--- config.mk ---
export PLATFORM = asap7
export DESIGN_NAME = pc_hazard_ctrl
export DESIGN_NICKNAME = d
export VERILOG_FILES = /design/src/rtl/pc_hazard_ctrl.sv
export SDC_FILE = /design/constraint.sdc
export NUM_CORES = 1
export LEC_CHECK = 0
export ABC_AREA = 1
export CAP_MARGIN = 0
export CORE_UTILIZATION = 51
export CORNER = WC
export CTS_CLUSTER_SIZE = 20
export DETAILED_ROUTE_END_ITERATION = 6
export DONT_BUFFER_PORTS = 1
export PLACE_DENSITY_LB_ADDON = 0.15
export SYNTH_ARGS = -nofsm -noshare
export SYNTH_HDL_FRONTEND = slang
export SYNTH_SLANG_ARGS = --single-unit
--- constraint.sdc ---
# times in ps, capacitances in fF
create_clock -name Clk -period 770 [get_ports Clk]
set_input_delay 0 -clock Clk [delete_from_list [all_inputs] [get_ports Clk]]
set_output_delay 0 -clock Clk [all_outputs]
set_load 0.5 [all_outputs]
--- src/rtl/pc_hazard_ctrl.sv ---
// PC / hazard control for the pipelined datapath: load-use stalls, EX-stage redirects, reset and halt sequencing.
// Optional target alignment checking is enabled by defining PC_ALIGN_CHECK_EN.
module pc_hazard_ctrl #(
  parameter int unsigned     XLEN     = 64,
  parameter logic [XLEN-1:0] RESET_PC = '0,
  parameter int unsigned     CNT_W    = 32
) (
  input  logic             Clk,
  input  logic             Reset,
  input  logic [4:0]       ID_Rs1,
  input  logic [4:0]       ID_Rs2,
  input  logic             ID_UsesRs1,
  input  logic             ID_UsesRs2,
  input  logic             ID_IsHalt,
  input  logic [4:0]       EX_Rd,
  input  logic             EX_MemRead,
  input  logic             EX_BranchTaken,
  input  logic [XLEN-1:0]  EX_BranchTarget,
  output logic             PCWrite,
  output logic             Jump,
  output logic [XLEN-1:0]  NewPC,
  output logic             IFIDWrite,
  output logic             IFIDFlush,
  output logic             IDEXFlush,
  output logic             Halted,
  output logic             Fault,
  output logic [CNT_W-1:0] StallCount,
  output logic [CNT_W-1:0] FlushCount
);

  typedef enum logic [1:0] {
    ST_INIT = 2'd0,
    ST_RUN  = 2'd1,
    ST_HALT = 2'd2
  } state_t;

  localparam logic [CNT_W-1:0] CNT_MAX = '1;

  state_t           state;
  state_t           state_next;
  logic [CNT_W-1:0] stall_cnt;
  logic [CNT_W-1:0] flush_cnt;
  logic             fault_q;
  logic             load_use;
  logic             misalign;
  logic             stall_evt;
  logic             flush_evt;
  logic             fault_evt;

  // Load in EX feeding a register the ID instruction actually reads; x0 is never a real dependency.
  assign load_use = EX_MemRead && (EX_Rd != 5'd0) &&
                    ((ID_UsesRs1 && (ID_Rs1 == EX_Rd)) ||
                     (ID_UsesRs2 && (ID_Rs2 == EX_Rd)));

`ifdef PC_ALIGN_CHECK_EN
  assign misalign = (EX_BranchTarget[1:0] != 2'b00);
`else
  assign misalign = 1'b0;
`endif

  always_ff @(posedge Clk) begin
    if (Reset) begin
      state <= ST_INIT;
    end else begin
      state <= state_next;
    end
  end

  // Next state and combinational pipeline control.
  always_comb begin
    state_next = state;
    PCWrite    = 1'b0;
    Jump       = 1'b0;
    NewPC      = RESET_PC;
    IFIDWrite  = 1'b0;
    IFIDFlush  = 1'b0;
    IDEXFlush  = 1'b0;
    Halted     = 1'b0;
    stall_evt  = 1'b0;
    flush_evt  = 1'b0;
    fault_evt  = 1'b0;

    if (Reset) begin
      IFIDFlush  = 1'b1;
      IDEXFlush  = 1'b1;
      state_next = ST_INIT;
    end else begin
      unique case (state)
        ST_INIT: begin
          PCWrite    = 1'b1;
          Jump       = 1'b1;
          IFIDFlush  = 1'b1;
          IDEXFlush  = 1'b1;
          state_next = ST_RUN;
        end

        ST_RUN: begin
          if (EX_BranchTaken) begin
            // The ID instruction is squashed, so its halt or hazard does not matter.
            IFIDFlush = 1'b1;
            IDEXFlush = 1'b1;
            if (misalign) begin
              fault_evt  = 1'b1;
              state_next = ST_HALT;
            end else begin
              PCWrite   = 1'b1;
              Jump      = 1'b1;
              NewPC     = EX_BranchTarget;
              IFIDWrite = 1'b1;
              flush_evt = 1'b1;
            end
          end else if (ID_IsHalt) begin
            state_next = ST_HALT;
          end else if (load_use) begin
            IDEXFlush = 1'b1;
            stall_evt = 1'b1;
          end else begin
            PCWrite   = 1'b1;
            IFIDWrite = 1'b1;
          end
        end

        ST_HALT: begin
          IDEXFlush = 1'b1;
          Halted    = 1'b1;
        end

        default: begin
          state_next = ST_INIT;
        end
      endcase
    end
  end

  // Saturating performance counters.
  always_ff @(posedge Clk) begin
    if (Reset) begin
      stall_cnt <= '0;
      flush_cnt <= '0;
    end else begin
      if (stall_evt && (stall_cnt != CNT_MAX)) begin
        stall_cnt <= stall_cnt + CNT_W'(1);
      end
      if (flush_evt && (flush_cnt != CNT_MAX)) begin
        flush_cnt <= flush_cnt + CNT_W'(1);
      end
    end
  end

  always_ff @(posedge Clk) begin
    if (Reset) begin
      fault_q <= 1'b0;
    end else if (fault_evt) begin
      fault_q <= 1'b1;
    end
  end

  assign Fault      = fault_q;
  assign StallCount = stall_cnt;
  assign FlushCount = flush_cnt;

endmodule

--- asap7_excerpts/config.mk ---
# Some lines of asap7/config.mk
# The design's config.mk overrides what is set with ?=.
export DONT_USE_CELLS          = *x1p*_ASAP7* *xp*_ASAP7*
export DONT_USE_CELLS          += SDF* ICG*
export IO_PLACER_H             ?= M4
export IO_PLACER_V             ?= M5
export MIN_ROUTING_LAYER       ?= M2
export MIN_CLK_ROUTING_LAYER   ?= M4
export MAX_ROUTING_LAYER       ?= M7
--- asap7_excerpts/tech.lef ---
# Some lines of asap7/lef/asap7_tech_1x_201209.lef
LAYER M1
  TYPE ROUTING ;
  DIRECTION VERTICAL ;
  PITCH 0.036 ;
  WIDTH 0.018 ;
END M1
LAYER M2
  TYPE ROUTING ;
  DIRECTION HORIZONTAL ;
  WIDTH 0.018 ;
  PITCH 0.045 0.036 ;
END M2
LAYER M3
  TYPE ROUTING ;
  DIRECTION VERTICAL ;
  PITCH 0.036 ;
  WIDTH 0.018 ;
END M3
LAYER M4
  TYPE ROUTING ;
  DIRECTION HORIZONTAL ;
  PITCH 0.048 ;
  WIDTH 0.024 ;
END M4
LAYER M5
  TYPE ROUTING ;
  DIRECTION VERTICAL ;
  PITCH 0.048 ;
  WIDTH 0.024 ;
END M5
LAYER M6
  TYPE ROUTING ;
  DIRECTION HORIZONTAL ;
  PITCH 0.064 ;
  WIDTH 0.032 ;
END M6
LAYER M7
  TYPE ROUTING ;
  DIRECTION VERTICAL ;
  PITCH 0.064 ;
  WIDTH 0.032 ;
  TYPE ROUTING ;
  DIRECTION VERTICAL ;
END M7
# Some lines of asap7/lef/asap7sc7p5t_28_R_1x_220121a.lef
SITE asap7sc7p5t
  CLASS CORE ;
  SIZE 0.054 BY 0.270 ;
END asap7sc7p5t
--- asap7_excerpts/setRC.tcl ---
# Some lines of asap7/setRC.tcl
# Resistance in kohm and capacitance in fF, per um of wire. Final timing uses extracted values instead.
set_layer_rc -layer M2 -resistance 4.62311E-02 -capacitance 1.84542E-01
set_layer_rc -layer M3 -resistance 3.63251E-02 -capacitance 1.53955E-01
set_layer_rc -layer M4 -resistance 2.03083E-02 -capacitance 1.89434E-01
set_layer_rc -layer M5 -resistance 1.93005E-02 -capacitance 1.71593E-01
set_layer_rc -layer M6 -resistance 1.18619E-02 -capacitance 1.76146E-01
set_layer_rc -layer M7 -resistance 1.25311E-02 -capacitance 1.47030E-01
set_wire_rc -signal -resistance 3.23151E-02 -capacitance 1.73323E-01
set_wire_rc -clock -resistance 5.13971E-02 -capacitance 1.44549E-01
--- asap7_excerpts/cells.lib ---
/* Excerpt of the cell library that the flow read, with its values unchanged. Cells: for some kinds
   of gate, the type with the most instances after synthesis of the first run. Some cells of the
   worst setup path after synthesis of the first run are included. Some of that path's arcs have
   their delay table, with only the index points near the path's slews and loads. The other tables
   are samples, cut to their first index points. All files have the units and conditions of the
   first. Everything else is left out. */
/* asap7/lib/NLDM/asap7sc7p5t_AO_RVT_SS_nldm_211120.lib.gz */
library (asap7sc7p5t_AO_RVT_SS_nldm_211120) {
  delay_model : table_lookup;
  capacitive_load_unit (1,ff);
  leakage_power_unit : "1pW";
  time_unit : "1ps";
  voltage_unit : "1V";
  nom_temperature : 100;
  nom_voltage : 0.63;
  operating_conditions (PVT_0P63V_100C) {
    process : 1;
    temperature : 100;
    voltage : 0.63;
  }
  lu_table_template (delay_template_7x7_x1) {
    variable_1 : input_net_transition;
    variable_2 : total_output_net_capacitance;
  }
  cell (AOI21x1_ASAP7_75t_R) {
    area : 0.11664;
    pin (Y) {
      direction : output;
      function : "(!A1 * !B) + (!A2 * !B)";
      max_capacitance : 23.04;
      timing () {
        related_pin : "A2";
        timing_sense : negative_unate;
        timing_type : combinational;
        cell_rise (delay_template_7x7_x1) {
          index_1 ("5, 10, 20, 40");
          index_2 ("0.36, 0.72, 1.44, 2.88");
          values ( \
            "12.5109, 14.838, 19.4455, 28.5967", \
            "13.9075, 16.2542, 20.8773, 30.0598", \
            "16.424, 18.8221, 23.4439, 32.6812", \
            "19.9613, 22.8421, 28.1972, 37.7186" \
          );
        }
      }
    }
    pin (A1) {
      direction : input;
      capacitance : 1.02945;
    }
    pin (A2) {
      direction : input;
      capacitance : 0.885352;
    }
    pin (B) {
      direction : input;
      capacitance : 1.06635;
    }
  }
}
/* asap7/lib/NLDM/asap7sc7p5t_INVBUF_RVT_SS_nldm_220122.lib.gz */
library (asap7sc7p5t_INVBUF_RVT_SS_nldm_211120) {
  lu_table_template (delay_template_7x7_x1) {
    variable_1 : input_net_transition;
    variable_2 : total_output_net_capacitance;
  }
  cell (BUFx6f_ASAP7_75t_R) {
    area : 0.1458;
    pin (Y) {
      direction : output;
      function : "A";
      max_capacitance : 184.32;
      timing () {
        related_pin : "A";
        timing_sense : positive_unate;
        timing_type : combinational;
        cell_rise (delay_template_7x7_x1) {
          index_1 ("40, 80");
          index_2 ("5.76, 11.52");
          values ( \
            "36.4116, 43.1712", \
            "45.89, 52.7456" \
          );
        }
      }
    }
    pin (A) {
      direction : input;
      capacitance : 1.11924;
    }
  }
  cell (INVx1_ASAP7_75t_R) {
    area : 0.04374;
    leakage_power () {
      value : 707.158;
    }
    pin (Y) {
      direction : output;
      function : "!A";
      max_capacitance : 46.08;
    }
    pin (A) {
      direction : input;
      capacitance : 0.578766;
    }
  }
}
/* asap7/lib/NLDM/asap7sc7p5t_SEQ_RVT_SS_nldm_220123.lib */
library (asap7sc7p5t_SEQ_RVT_SS_nldm_220123) {
  lu_table_template (delay_template_7x7) {
    variable_1 : input_net_transition;
    variable_2 : total_output_net_capacitance;
  }
  cell (DFFHQNx1_ASAP7_75t_R) {
    area : 0.2916;
    pin (QN) {
      direction : output;
      function : "IQN";
      max_capacitance : 46.08;
      timing () {
        related_pin : "CLK";
        timing_sense : non_unate;
        timing_type : rising_edge;
        cell_rise (delay_template_7x7) {
          index_1 ("5, 10");
          index_2 ("2.88, 5.76");
          values ( \
            "89.0468, 110.158", \
            "90.8545, 111.962" \
          );
        }
      }
    }
    pin (CLK) {
      direction : input;
      capacitance : 0.446638;
    }
    pin (D) {
      direction : input;
      capacitance : 0.524726;
    }
    ff (IQN,IQNN) {
      clocked_on : "CLK";
      next_state : "!D";
    }
  }
}
/* asap7/lib/NLDM/asap7sc7p5t_SIMPLE_RVT_SS_nldm_211120.lib.gz */
library (asap7sc7p5t_SIMPLE_RVT_SS_nldm_211120) {
  lu_table_template (delay_template_7x7_x1) {
    variable_1 : input_net_transition;
    variable_2 : total_output_net_capacitance;
  }
  power_lut_template (power_template_7x7_x1) {
    variable_1 : input_transition_time;
    variable_2 : total_output_net_capacitance;
  }
  cell (AND2x2_ASAP7_75t_R) {
    area : 0.08748;
    leakage_power () {
      value : 2258.46;
    }
    pin (Y) {
      direction : output;
      function : "(A * B)";
      max_capacitance : 92.16;
      internal_power () {
        related_pin : "B";
        rise_power (power_template_7x7_x1) {
          index_1 ("5, 10, 20");
          index_2 ("1.44, 2.88, 5.76");
          values ( \
            "0.138848, 0.144898, 0.150271", \
            "0.13715, 0.142799, 0.148319", \
            "0.133599, 0.138831, 0.144043" \
          );
        }
      }
    }
    pin (A) {
      direction : input;
      capacitance : 0.447496;
    }
    pin (B) {
      direction : input;
      capacitance : 0.490388;
    }
  }
  cell (NAND2x1_ASAP7_75t_R) {
    area : 0.08748;
    leakage_power () {
      value : 1019.9;
    }
    pin (Y) {
      direction : output;
      function : "(!A) + (!B)";
      max_capacitance : 46.08;
    }
    pin (A) {
      direction : input;
      capacitance : 0.924899;
    }
    pin (B) {
      direction : input;
      capacitance : 0.924444;
    }
  }
  cell (NAND3x2_ASAP7_75t_R) {
    area : 0.2916;
    pin (Y) {
      direction : output;
      function : "(!A) + (!B) + (!C)";
      max_capacitance : 92.16;
      timing () {
        related_pin : "A";
        timing_sense : negative_unate;
        timing_type : combinational;
        cell_rise (delay_template_7x7_x1) {
          index_1 ("40, 80");
          index_2 ("1.44, 2.88, 5.76, 11.52");
          values ( \
            "25.8889, 31.8932, 41.5357, 60.6683", \
            "34.4696, 42.4846, 55.3543, 75.2218" \
          );
        }
      }
    }
    pin (A) {
      direction : input;
      capacitance : 2.46724;
    }
    pin (B) {
      direction : input;
      capacitance : 2.40927;
    }
    pin (C) {
      direction : input;
      capacitance : 2.20627;
    }
  }
  cell (NOR2x1_ASAP7_75t_R) {
    area : 0.08748;
    leakage_power () {
      value : 1352.53;
    }
    pin (Y) {
      direction : output;
      function : "(!A * !B)";
      max_capacitance : 46.08;
    }
    pin (A) {
      direction : input;
      capacitance : 0.940205;
    }
    pin (B) {
      direction : input;
      capacitance : 0.955654;
    }
  }
  cell (NOR2x2_ASAP7_75t_R) {
    area : 0.1458;
    pin (Y) {
      direction : output;
      function : "(!A * !B)";
      max_capacitance : 92.16;
      timing () {
        related_pin : "B";
        timing_sense : negative_unate;
        timing_type : combinational;
        cell_fall (delay_template_7x7_x1) {
          index_1 ("40, 80, 160");
          index_2 ("1.44, 2.88");
          values ( \
            "20.764, 25.9905", \
            "28.0662, 35.3628", \
            "38.5984, 48.7032" \
          );
        }
      }
    }
    pin (A) {
      direction : input;
      capacitance : 1.81013;
    }
    pin (B) {
      direction : input;
      capacitance : 1.92722;
    }
  }
  cell (NOR3x2_ASAP7_75t_R) {
    area : 0.2916;
    pin (Y) {
      direction : output;
      function : "(!A * !B * !C)";
      max_capacitance : 92.16;
      timing () {
        related_pin : "A";
        timing_sense : negative_unate;
        timing_type : combinational;
        cell_fall (delay_template_7x7_x1) {
          index_1 ("20, 40, 80, 160");
          index_2 ("1.44, 2.88, 5.76, 11.52");
          values ( \
            "17.4619, 21.2991, 28.6968, 42.8791", \
            "23.0361, 28.0922, 36.0358, 50.4919", \
            "31.1757, 38.1196, 48.9429, 65.5898", \
            "43.26, 52.4069, 67.512, 90.2851" \
          );
        }
      }
    }
    pin (A) {
      direction : input;
      capacitance : 2.50344;
    }
    pin (B) {
      direction : input;
      capacitance : 2.43679;
    }
    pin (C) {
      direction : input;
      capacitance : 2.24021;
    }
  }
}
* Yosys cells after proc, flatten, opt, wreduce, memory -nomap -nowiden
Index checks and enable logic that the tools add are counted. Widths: inputs -> output; s select.
Storage, ports and cells: bits of input ports 86, latch bits 0, output and inout bits 135, ROM bits 0, bits in registers 66, RAM bits 0, memories 0
Cells by class: muxes and demuxes 29, bitwise gates (word level) 1, reductions and logical operators 11, add/sub/neg operators 2, multipliers 0, shift operators 0, equal/unequal tests 8, div/mod/pow operators 0, order comparisons 0
Operators by type and width (count):
- $mux 64 | 3
- $add 32x1->32 const B | 2
- $ne 32x32->1 const B | 2
- $mux 1 | 20
- $eq 5x5->1 | 2
- $logic_and 1x1->1 | 6
- $pmux 1 s2 | 3
- $pmux 2 s3 | 1
- $reduce_bool 5->1 | 1
- $mux 2 | 2
- $ne 2x2->1 const B | 2
- $reduce_and 3->1 | 1
- $eq 2x1->1 const B | 1
- $eq 2x2->1 const B | 1
- $logic_not 2->1 | 1
- $reduce_or 2->1 | 1
- $logic_or 1x1->1 | 1
- $not 1->1 | 1

* Depth between registers and ports, before layout
Gate-level depths: netlist of the first run.
depth after elaboration 10, depth in mapped cells 12, mapped depth without buffers 10

* Least setup slack after synthesis of the first run
No wires, ideal clock.
path type register to register, start point reg stall_cnt[0] (netlist: StallCount[0]), end point reg stall_cnt[16] (netlist: StallCount[16]), path slack 299.2 ps, cell stages (with the launch flop) 11, period minus slack after synthesis 470.8 ps, arrival 440.9 ps, buffers on the path 2, data required time 740.1 ps, setup time 29.9 ps, cell sequence DFFHQNx1 NOR3x2 NAND3x2 NOR3x2 NAND3x2 NOR2x2 AOI21x1 BUFx6f BUFx12f NAND2x1 AOI21x1
Between the ends: cells in the longest elaborated chain, start to end 2, elaborated cells between the ends (all ways) 3, those cells by class add/sub: 1; eq/ne: 1; reduce/logical: 1
Ends and longest elaborated chain:
- from (decl) | line 41 | logic [CNT_W-1:0] stall_cnt;
- from (signal assigned) | line 142 | stall_cnt <= stall_cnt + CNT_W'(1);
- branches (longest 2 deep; another with $add 32x1->32)
Several ways; the timed one is not identified. A chain may end at the register's enable or synchronous reset.

* Worst setup path after layout of the first run
start point reg flush_cnt[0] (netlist: FlushCount[0]), end point reg flush_cnt[14] (netlist: FlushCount[14])
Between the ends: cells in the longest elaborated chain, start to end 2, elaborated cells between the ends (all ways) 3, those cells by class add/sub: 1; eq/ne: 1; reduce/logical: 1
Ends and longest elaborated chain:
- from (decl) | line 42 | logic [CNT_W-1:0] flush_cnt;
- from (signal assigned) | line 145 | flush_cnt <= flush_cnt + CNT_W'(1);
- branches (longest 2 deep; another with $add 32x1->32)
Several ways; the timed one is not identified.

* Use of the excerpt's cells after synthesis of the first run
Instances and area:
- INVx1 | count 87, area of all instances 3.805 µm²
- AND2x2 | count 84, area of all instances 7.348 µm²
- NOR2x1 | count 78, area of all instances 6.823 µm²
- NAND2x1 | count 74, area of all instances 6.474 µm²
- DFFHQNx1 | count 66, area of all instances 19.246 µm²
- AOI21x1 | count 57, area of all instances 6.648 µm²
- BUFx6f | count 4, area of all instances 0.583 µm²
- NOR2x2 | count 3, area of all instances 0.437 µm²
- NAND3x2 | count 2, area of all instances 0.583 µm²
- NOR3x2 | count 2, area of all instances 0.583 µm²
- types not in the excerpt (23) | count 208, area of all instances 23.911 µm²
- all cells | count 665, area of all instances 76.443 µm²

* Worst setup path after synthesis of the first run, arc by arc
No wires, ideal clock.
Start of the path: path type register to register, launch clock arrival 0.0 ps
Arcs:
- DFFHQNx1 | pins CLK to QN, edge in and out rise to rise, input slew 0.0 ps, output load 5.70 fF, arc delay 107.9 ps
- NOR3x2 | pins A to Y, edge in and out rise to fall, input slew 96.4 ps, output load 4.75 fF, arc delay 48.6 ps
- NAND3x2 | pins A to Y, edge in and out fall to rise, input slew 49.5 ps, output load 5.20 fF, arc delay 42.8 ps
- NOR3x2 | pins A to Y, edge in and out rise to fall, input slew 60.8 ps, output load 4.96 fF, arc delay 40.2 ps
- NAND3x2 | pins A to Y, edge in and out fall to rise, input slew 46.2 ps, output load 4.98 fF, arc delay 40.9 ps
- NOR2x2 | pins B to Y, edge in and out rise to fall, input slew 58.3 ps, output load 2.35 fF, arc delay 28.0 ps
- AOI21x1 | pins A2 to Y, edge in and out fall to rise, input slew 27.7 ps, output load 1.71 fF, arc delay 27.0 ps
- BUFx6f | pins A to Y, edge in and out rise to rise, input slew 40.5 ps, output load 10.75 fF, arc delay 42.4 ps
- BUFx12f | pins A to Y, edge in and out rise to rise, input slew 31.9 ps, output load 9.24 fF, arc delay 32.7 ps
- NAND2x1 | pins B to Y, edge in and out rise to fall, input slew 18.7 ps, output load 0.88 fF, arc delay 14.1 ps
- AOI21x1 | pins A2 to Y, edge in and out fall to rise, input slew 15.2 ps, output load 0.52 fF, arc delay 16.3 ps
End of the path: arrival 440.9 ps, data required time 740.1 ps, path slack 299.2 ps

==> flow_metrics.tcl, run 1 <==
set metrics [dict create \
    outcome "complete, no violations" \
    swShare_pct 21.7 \
    globalplace.congestion 0.576 \
    cts_sinks 66 \
    hold_viol 0 \
    place_area_sq_um 77.2 \
    die_w_um 14.2 \
    synth_area_sq_um 76.4 \
    cts_tree "built" \
    drtAntennaViolNets 0 \
    dr.pass1.iters 3 \
    powerDensity_nw_per_um2 2210 \
    portBuffers 0 \
    min_path_type "in2out" \
    final_common_cell "INVx1" \
    relSlewSlack_pct 23.4 \
    path_clk_slew_ps 35 \
    setup_tns_ps 0 \
    grt_usage_pct 9.69 \
    clock_skew_ps 6.49 \
    leakagePower_uw 0.991 \
    coreArea_sq_um 148 \
    startpoint_type "register" \
    grt_max_degree 77 \
    wl_m3_um 705 \
    fp.dieH_um 14.2 \
    ctsHoldBuffers 14 \
    nets 756 \
    cts-root-buf "BUFx4" \
    yosys_warnings 1 \
    crit_path_end_kind "register" \
    drt_iter0_drc 74 \
    ys_seq_area_share_pct 25.2 \
    clock_power_share_pct 45.5 \
    cts.path.max_buffers 2 \
    slew_violations 0 \
    required_ps 841 \
    rsz0062_at_grt "false" \
    start_util_pct 51.6 \
    areaGrowthSynthToFinish_pct 5.93 \
    drive_above_1_share_pct 27.0 \
    worstSetupPathType "reg2reg" \
    syn_nets 751 \
    post-route-util_pct 54.6 \
    core.rowCount 45 \
    fin_crit_sh_pct 75.1 \
    finalPower_uw 179 \
    postCtsSetupRepairBufs 0 \
    max_freq_ghz 1.73 \
    setup_viol 0 \
    dp_hpwl_um 1310 \
    grt_pass1_vias 5045 \
    cts_buffers 9 \
    syn_inst 665 \
    wl_m2_um 569 \
    dr_wl_m4_um 262 \
    die_area_sq_um 203 \
    vias 5283 \
    period_needed_ps 578 \
    wire_per_inst_um 2.11 \
    crit_fanout 14 \
    ir_drop_v 0.00111 \
    post-route-drc-count 0 \
    grt_pass1_wl_um 2510 \
    final_cell_mix "INVx1 (86), AND2x2 (84), NOR2x1 (78)" \
    synth_area_per_cell_sq_um 0.115 \
    htree_levels 3 \
    cap_viol_max_count 0 \
    final_area_sq_um 81.0 \
    wirelength_um 1620 \
    power.internal_uw 139 \
    arrival_ps 649 \
    p_sw_uw 39.0 \
    overflow 0 \
    antenna_cells 0 \
    synth.distinct_cells 33 \
    power_frac_comb_pct 9.7 \
    seq_power_share_pct 44.8 \
    worst_slew_pin_slew_ps 245 \
    ios 221 \
    detail_route.vias_per_cell 6.91 \
    clock_latency_ps 93 \
    ys_ff_latch 66 \
]
[worst max-delay path: stages, from the launching register on]
cell      delay, ps
DFFHQNx1        112
NOR2x2           40
AND3x4           51
INVx2            17
NOR2x2           21
AND3x2           38
NAND3x1         113
NAND2x1          86
AND2x2           56
NOR2x1           18
[cell usage after synthesis]
master,count,area (sq um)
NAND3x1,11,1.76
OAI22x1,1,0.146
BUFx2,20,1.46
NAND3x2,2,0.583
BUFx3,1,0.0875
BUFx12f,1,0.262
OR4x1,2,0.204
AO21x1,11,0.962
TIELOx1,1,0.0437
NOR3x2,2,0.583
XOR2x2,31,4.97
AOI22x1,1,0.146
INVx3,1,0.0729
AND4x1,9,0.919
NOR2x2,3,0.437
AND3x1,33,2.89
BUFx6f,4,0.583
INVx1,87,3.81
OR3x1,2,0.175
NOR2x1,78,6.82
OAI21x1,45,5.25
AND3x2,1,0.102
AND3x4,1,0.204
NAND2x2,1,0.146
AND2x2,84,7.35
NAND2x1,74,6.47
AOI211x1,4,0.700
DFFHQNx1,66,19.2
NOR3x1,12,1.92
AOI21x1,57,6.65
XNOR2x2,2,0.321
INVx2,13,0.758
OA21x2,4,0.408
[area by class of cell]
| type | instances | area, sq um |
|---|---|---|
| Clock buffer | 16 | 2.60 |
| Inverter | 101 | 4.65 |
| Fill cell | 804 | 67.3 |
| Multi-Input combinational cell | 471 | 50.1 |
| Tap cell | 90 | 2.62 |
| Sequential cell | 66 | 19.2 |
| Tie cell | 1 | 0.0437 |
| Timing Repair Buffer | 20 | 1.69 |
[per-stage QoR]
stage	hold WS [ps]	std cells	setup WS [ps]
after floorplan	22.6	665	299
after global placement	0.453	735	208
after detailed placement	0.734	735	198
after CTS	15.6	765	190
after global routing	17.0	765	163
final	19.3	765	192
[state kept, by name, indices dropped and copies added, names as in the netlist]
name and cells:
FlushCount 32, StallCount 32, state 2
[path summary, 6_finish.rpt]
kind | start | depth (start not counted) | end | slack, ps
max | FlushCount[0]$_SDFFE_PP0P_ | 9 | FlushCount[14]$_SDFFE_PP0P_ | 192
min | Reset | 1 | IFIDFlush | 19
max reg2reg | FlushCount[0]$_SDFFE_PP0P_ | 9 | FlushCount[14]$_SDFFE_PP0P_ | 192
min reg2reg | FlushCount[17]$_SDFFE_PP0P_ | 1 | FlushCount[17]$_SDFFE_PP0P_ | 79
[per-layer routing]
metal  global-route usage, %  vias to the layer above  share of wire [%]
M4                      6.29                       74                 16
M6                         0                        0                  0
M3                      18.8                      362                 44
M1                         -                     2090                  -
M2                      19.3                     2757                 35
M7                         0                        -                  0
M5                      3.10                        0                4.8
[cell families after synthesis]
group                  after synthesis  synth area share [%]
AO/OA/AOI/OAI                      123                  18.7
other                                1                0.0572
flip-flops                          66                  25.2
AND/OR/NAND/NOR                    315                  40.0
buffers and inverters              127                  9.19
XOR/XNOR                            33                  6.92
[power by group through the flow]
stage	Combinational (uW)	Sequential (uW)	Clock, uW
2_1_floorplan	15.3	83.5	0
3_3_place_gp	14.8	83.5	0
3_5_place_dp	15.0	83.5	0
4_1_cts	17.4	80.3	82.9
5_1_grt	18.2	80.2	85.8
6_report	17.3	80.3	81.6
(Power assumes the default switching activity.)
==> inputs of run 2 (changes only) <==
clock period = 480 ps   (was 770 ps; I/O delays follow)
==> run 2 against run 1 <==
Against the previous run: flip-flop and latch count stayed put; worst hold slack worse by 14 ps; clock power is 23% higher; clock-buffer cell count is 1 lower; critical path depth stayed put; core utilization is 1.9 points higher; power is 43% higher; sequential power is 61% higher; critical path type unchanged.
==> flow_metrics.tcl, run 2 (same netlist as run 1, synthesis figures left out) <==
set metrics [dict create \
    rsz0062_at_grt "false" \
    setup_tns_ps 0 \
    reg2reg_depth 9 \
    nets 799 \
    die_area_sq_um 203 \
    drtAntennaViolNets 0 \
    critPathCapture "StallCount[24]$_SDFFE_PP0P_" \
    outcome "complete, no violations" \
    dp_hpwl_um 1350 \
    cts.path.max_buffers 2 \
    post-route-drc-count 0 \
    drt_iter0_drc 77 \
    clock_latency_ps 92 \
    areaGrowthSynthToFinish_pct 9.67 \
    finalPower_uw 257 \
    crit_path_end_kind "register" \
    detail_route.vias_per_cell 6.74 \
    cap_viol_max_count 0 \
    fp.dieH_um 14.2 \
    max_freq_ghz 2.17 \
    vias 5439 \
    core.rowCount 45 \
    cts-root-buf "BUFx4" \
    crit_fanout 5 \
    regToRegSetupSlack_ps 19 \
    ios 221 \
    worst_slew_pin_slew_ps 198 \
    die_w_um 14.2 \
    portBuffers 0 \
    powerDensity_nw_per_um2 3060 \
    cts_tree "built" \
    start_util_pct 51.6 \
    hold_viol 0 \
    stdcell_count 807 \
    coreArea_sq_um 148 \
    clock_skew_ps 6.03 \
    n_fill_cell 812 \
    htree_levels 3 \
    overflow 0 \
    arrival_ps 531 \
    period_needed_ps 461 \
    relSlewSlack_pct 38.1 \
    grt_pass1_vias 5310 \
    antenna_cells 0 \
    r2r-end "StallCount[24]$_SDFFE_PP0P_" \
    cts_buffers 9 \
    drive_above_1_share_pct 31.8 \
    leakagePower_uw 1.07 \
    dr.pass1.iters 3 \
    worstSetupPathType "reg2reg" \
    fin_crit_sh_pct 96.1 \
    crit-reg2reg-launch "StallCount[1]$_SDFFE_PP0P_" \
    startpoint_type "register" \
    setup_viol 0 \
    required_ps 549 \
    grt_pass1_wl_um 2550 \
    grt_max_degree 55 \
    wirelength_um 1650 \
    grt_usage_pct 9.84 \
    ir_drop_v 0.00105 \
    slew_violations 0 \
    cts_sinks 66 \
    path_clk_slew_ps 32 \
    wire_per_inst_um 2.05 \
    critPathLaunch "StallCount[1]$_SDFFE_PP0P_" \
    dp.cells 774 \
    min_path_type "in2reg" \
    final_cell_mix "INVx1 (84), AND2x2 (84), NOR2x1 (77)" \
    globalplace.congestion 0.585 \
]
[run 2: changes by cell type in the layout (fill, tap and decap cells not counted), sizes merged]
| cell | delta |
|---|---|
| BUF | +42 |
[run 2: area by class of cell]
type | count | area [sq um] | area share (%)
Tap cell | 90 | 2.62 | 3.13
Inverter | 101 | 4.68 | 5.58
Multi-Input combinational cell | 471 | 50.3 | 60.0
Tie cell | 1 | 0.0437 | 0.0522
Timing Repair Buffer | 63 | 5.09 | 6.07
Clock buffer | 15 | 1.84 | 2.19
Sequential cell | 66 | 19.2 | 23.0
[run 2: layer usage]
layer,wire (um),up-vias,share of wire (%),track usage (%)
M1,-,2175,-,-
M2,589,2845,36,19.4
M3,719,345,43,19.3
M4,265,74,16,6.69
M5,81,0,4.9,2.79
M6,0,0,0,0
M7,0,-,0,0
[run 2: worst min-delay path by stage]
stage	from	end	slack, ps	depth (start not counted)
3_5_place_dp	Reset	StallCount[30]$_SDFFE_PP0P_	0.5	1
5_1_grt	EX_BranchTaken	FlushCount[10]$_SDFFE_PP0P_	6	5
6_report	EX_BranchTaken	FlushCount[10]$_SDFFE_PP0P_	5	5
2_1_floorplan	ID_IsHalt	state[0]$_SDFFE_PP0P_	23	2
4_1_cts	EX_MemRead	StallCount[27]$_SDFFE_PP0P_	15	5
3_3_place_gp	Reset	StallCount[30]$_SDFFE_PP0P_	0.06	1
[run 2: critical path, cell delays in order (launching register included)]
cell,delay (ps)
DFFHQNx1,112
NOR3x2,33
NAND3x2,27
BUFx2,38
NOR2x1,39
AND3x1,76
NAND2x1,24
XOR2x2,53
NAND2x1,15
AOI21x1,19
[run 2: repair_timing]
item / CTS / global route
endpoints found under the setup margin: 54 / 66
gates cloned: 0 / 0
hold buffers: 12 / 0
endpoints found under the hold margin: 45 / 0
pin swaps: 0 / 2
setup buffers: 0 / 6
[run 2: where the power goes]
group	switching (uW)	leakage (uW)	internal (uW)
registers	0.455	0.166	128
logic	15.2	0.870	12.0
clock network	45.8	0.0323	54.2
total	61.5	1.07	194
[run 2: through the flow]
| step | setup slack (ps) | hold WS [ps] | area (sq um) | util, % |
|---|---|---|---|---|
| after floorplan | 9.22 | 22.6 | 76.4 | - |
| after global placement | 10.7 | 0.0626 | 80.1 | 54.0 |
| after detailed placement | 8.06 | 0.512 | 80.1 | 54.0 |
| after CTS | 5.13 | 15.0 | 83.1 | 56.0 |
| after global routing | 0.607 | 5.51 | 83.8 | 56.5 |
| final | 18.8 | 4.98 | 83.8 | 56.5 |
==> inputs of run 3 (changes only) <==
CELL_PAD_IN_SITES_DETAIL_PLACEMENT = 1   (was default)
CELL_PAD_IN_SITES_GLOBAL_PLACEMENT = 1   (was default)
CORE_UTILIZATION = 43   (was 51)
==> run 3 against run 2 <==
Against the previous run: sequential share of layout area shrank 0.068 points; non-clock buffer count fell by 1; critical path depth up 2; clock skew up 0.92 ps; clock-buffer cell count is 1 higher; flip-flop and latch count stayed put; power rose by 0.26%; first-iteration DRC count up 3.9%; fmax is 0.44% lower; final cell count grew 0.99%; combinational power is 4% higher; critical endpoint is now StallCount[14]$_SDFFE_PP0P_.
==> flow_metrics.tcl, run 3 (same netlist as run 1, synthesis figures left out) <==
set metrics [dict create \
    vias 5444 \
    cts-root-buf "BUFx4" \
    max_freq_ghz 2.16 \
    htree_levels 3 \
    wire_per_inst_um 2.33 \
    regToRegSetupSlack_ps 17 \
    period_needed_ps 463 \
    rsz0062_at_grt "true" \
    cts_sinks 66 \
    holdCritStartpoint "EX_BranchTaken" \
    grt_usage_pct 9.73 \
    clock_skew_ps 6.95 \
    n_fill_cell 1272 \
    cts_buffers 9 \
    powerDensity_nw_per_um2 3060 \
    cap_viol_max_count 0 \
    setup_tns_ps 0 \
    globalplace.congestion 0.557 \
    die_area_sq_um 235 \
    final_cell_mix "INVx1 (85), AND2x2 (84), NOR2x1 (77)" \
    crit_fanout 9 \
    dr.pass1.iters 3 \
    final_common_cell "INVx1" \
    coreArea_sq_um 176 \
    relSlewSlack_pct 37.2 \
    fin_crit_sh_pct 96.5 \
    drt_iter0_drc 80 \
    die_w_um 15.3 \
    detail_route.vias_per_cell 6.68 \
    dp_hpwl_um 1530 \
    cts.path.max_buffers 2 \
    setup_viol 0 \
    grt_pass1_vias 5545 \
    finalPower_uw 258 \
    slew_violations 0 \
    overflow 0 \
    m2_usage_pct 18.6 \
    path_clk_slew_ps 33 \
    fp.dieH_um 15.3 \
    worstSetupPathType "reg2reg" \
    nets 798 \
    hold_viol 0 \
    startpoint_type "register" \
    m4_usage_pct 6.84 \
    wirelength_um 1900 \
    min_path_type "in2reg" \
    portBuffers 0 \
    required_ps 547 \
    grt_pass1_wl_um 2880 \
    post-route-util_pct 47.8 \
    outcome "complete, no violations" \
    arrival_ps 531 \
    start_util_pct 43.5 \
    drtAntennaViolNets 0 \
    clock_latency_ps 92 \
    worst_slew_pin_slew_ps 201 \
    antenna_cells 0 \
    grtUsagem3_pct 19.5 \
    cts_tree "built" \
    crit-reg2reg-launch "StallCount[25]$_SDFFE_PP0P_" \
    grt_max_degree 59 \
    leakagePower_uw 1.07 \
    core.rowCount 49 \
    critPathLaunch "StallCount[25]$_SDFFE_PP0P_" \
    drive_above_1_share_pct 31.7 \
    post-route-drc-count 0 \
    busiest_layer "M3" \
    crit_path_end_kind "register" \
    ios 221 \
    areaGrowthSynthToFinish_pct 9.99 \
    ir_drop_v 0.000977 \
]
## run 3: timing repair
item / 4_1_cts / 5_1_grt
hold buffers: 12 / 0
pin swaps: 0 / 1
endpoints found under the setup margin: 54 / 94
setup buffers: 0 / 6
cloned: 0 / 1
endpoints found under the hold margin: 39 / 0
## run 3: power breakdown
group          switching (uW)  internal (uW)
logic                    15.9           12.4
registers               0.333            128
clock network            45.4           54.4
total                    61.6            195
## run 3: layout make-up
| cell class | count | area (sq um) | area share, % |
|---|---|---|---|
| inverter | 101 | 4.67 | 5.55 |
| sequential | 66 | 19.2 | 22.9 |
| clock buffer | 16 | 1.87 | 2.22 |
| tap | 98 | 2.86 | 3.40 |
| tie | 1 | 0.0437 | 0.0520 |
| multi-input combinational | 471 | 50.2 | 59.8 |
| timing repair buffer | 62 | 5.16 | 6.14 |
## run 3: metal layers
| layer | routed length, um | vias up |
|---|---|---|
| M3 | 850 | 342 |
| M1 | - | 2175 |
| M7 | 0 | - |
| M4 | 299 | 80 |
| M6 | 0 | 0 |
| M5 | 84 | 0 |
| M2 | 663 | 2847 |
## run 3: worst max-delay path, stage by stage (launching register included)
cell      delay [ps]
DFFHQNx1          88
NOR2x1            30
NAND2x1           31
NOR2x1            23
NAND2x1           33
INVx2             22
NAND3x2           39
NOR2x2            31
AOI21x1           36
BUFx3             57
NAND2x1           23
AOI21x1           21
## run 3: worst paths after layout
check / end / cells past startpoint
min: FlushCount[10]$_SDFFE_PP0P_ / 5
max: StallCount[14]$_SDFFE_PP0P_ / 11
min reg2reg: FlushCount[13]$_SDFFE_PP0P_ / 1
max reg2reg: StallCount[14]$_SDFFE_PP0P_ / 11
## run 3: stage by stage
step / instances / hold WS, ps / cell area (sq um) / setup WS, ps
final: 815 / 7.62 / 84.1 / 16.8
after global routing: 815 / 3.56 / 84.1 / -3.20
after CTS: 808 / 0.603 / 83.3 / 4.60
after detailed placement: 780 / 1.24 / 80.4 / 6.22
after global placement: 780 / 0.841 / 80.4 / 15.7
after floorplan: 665 / 22.6 / 76.4 / 9.22
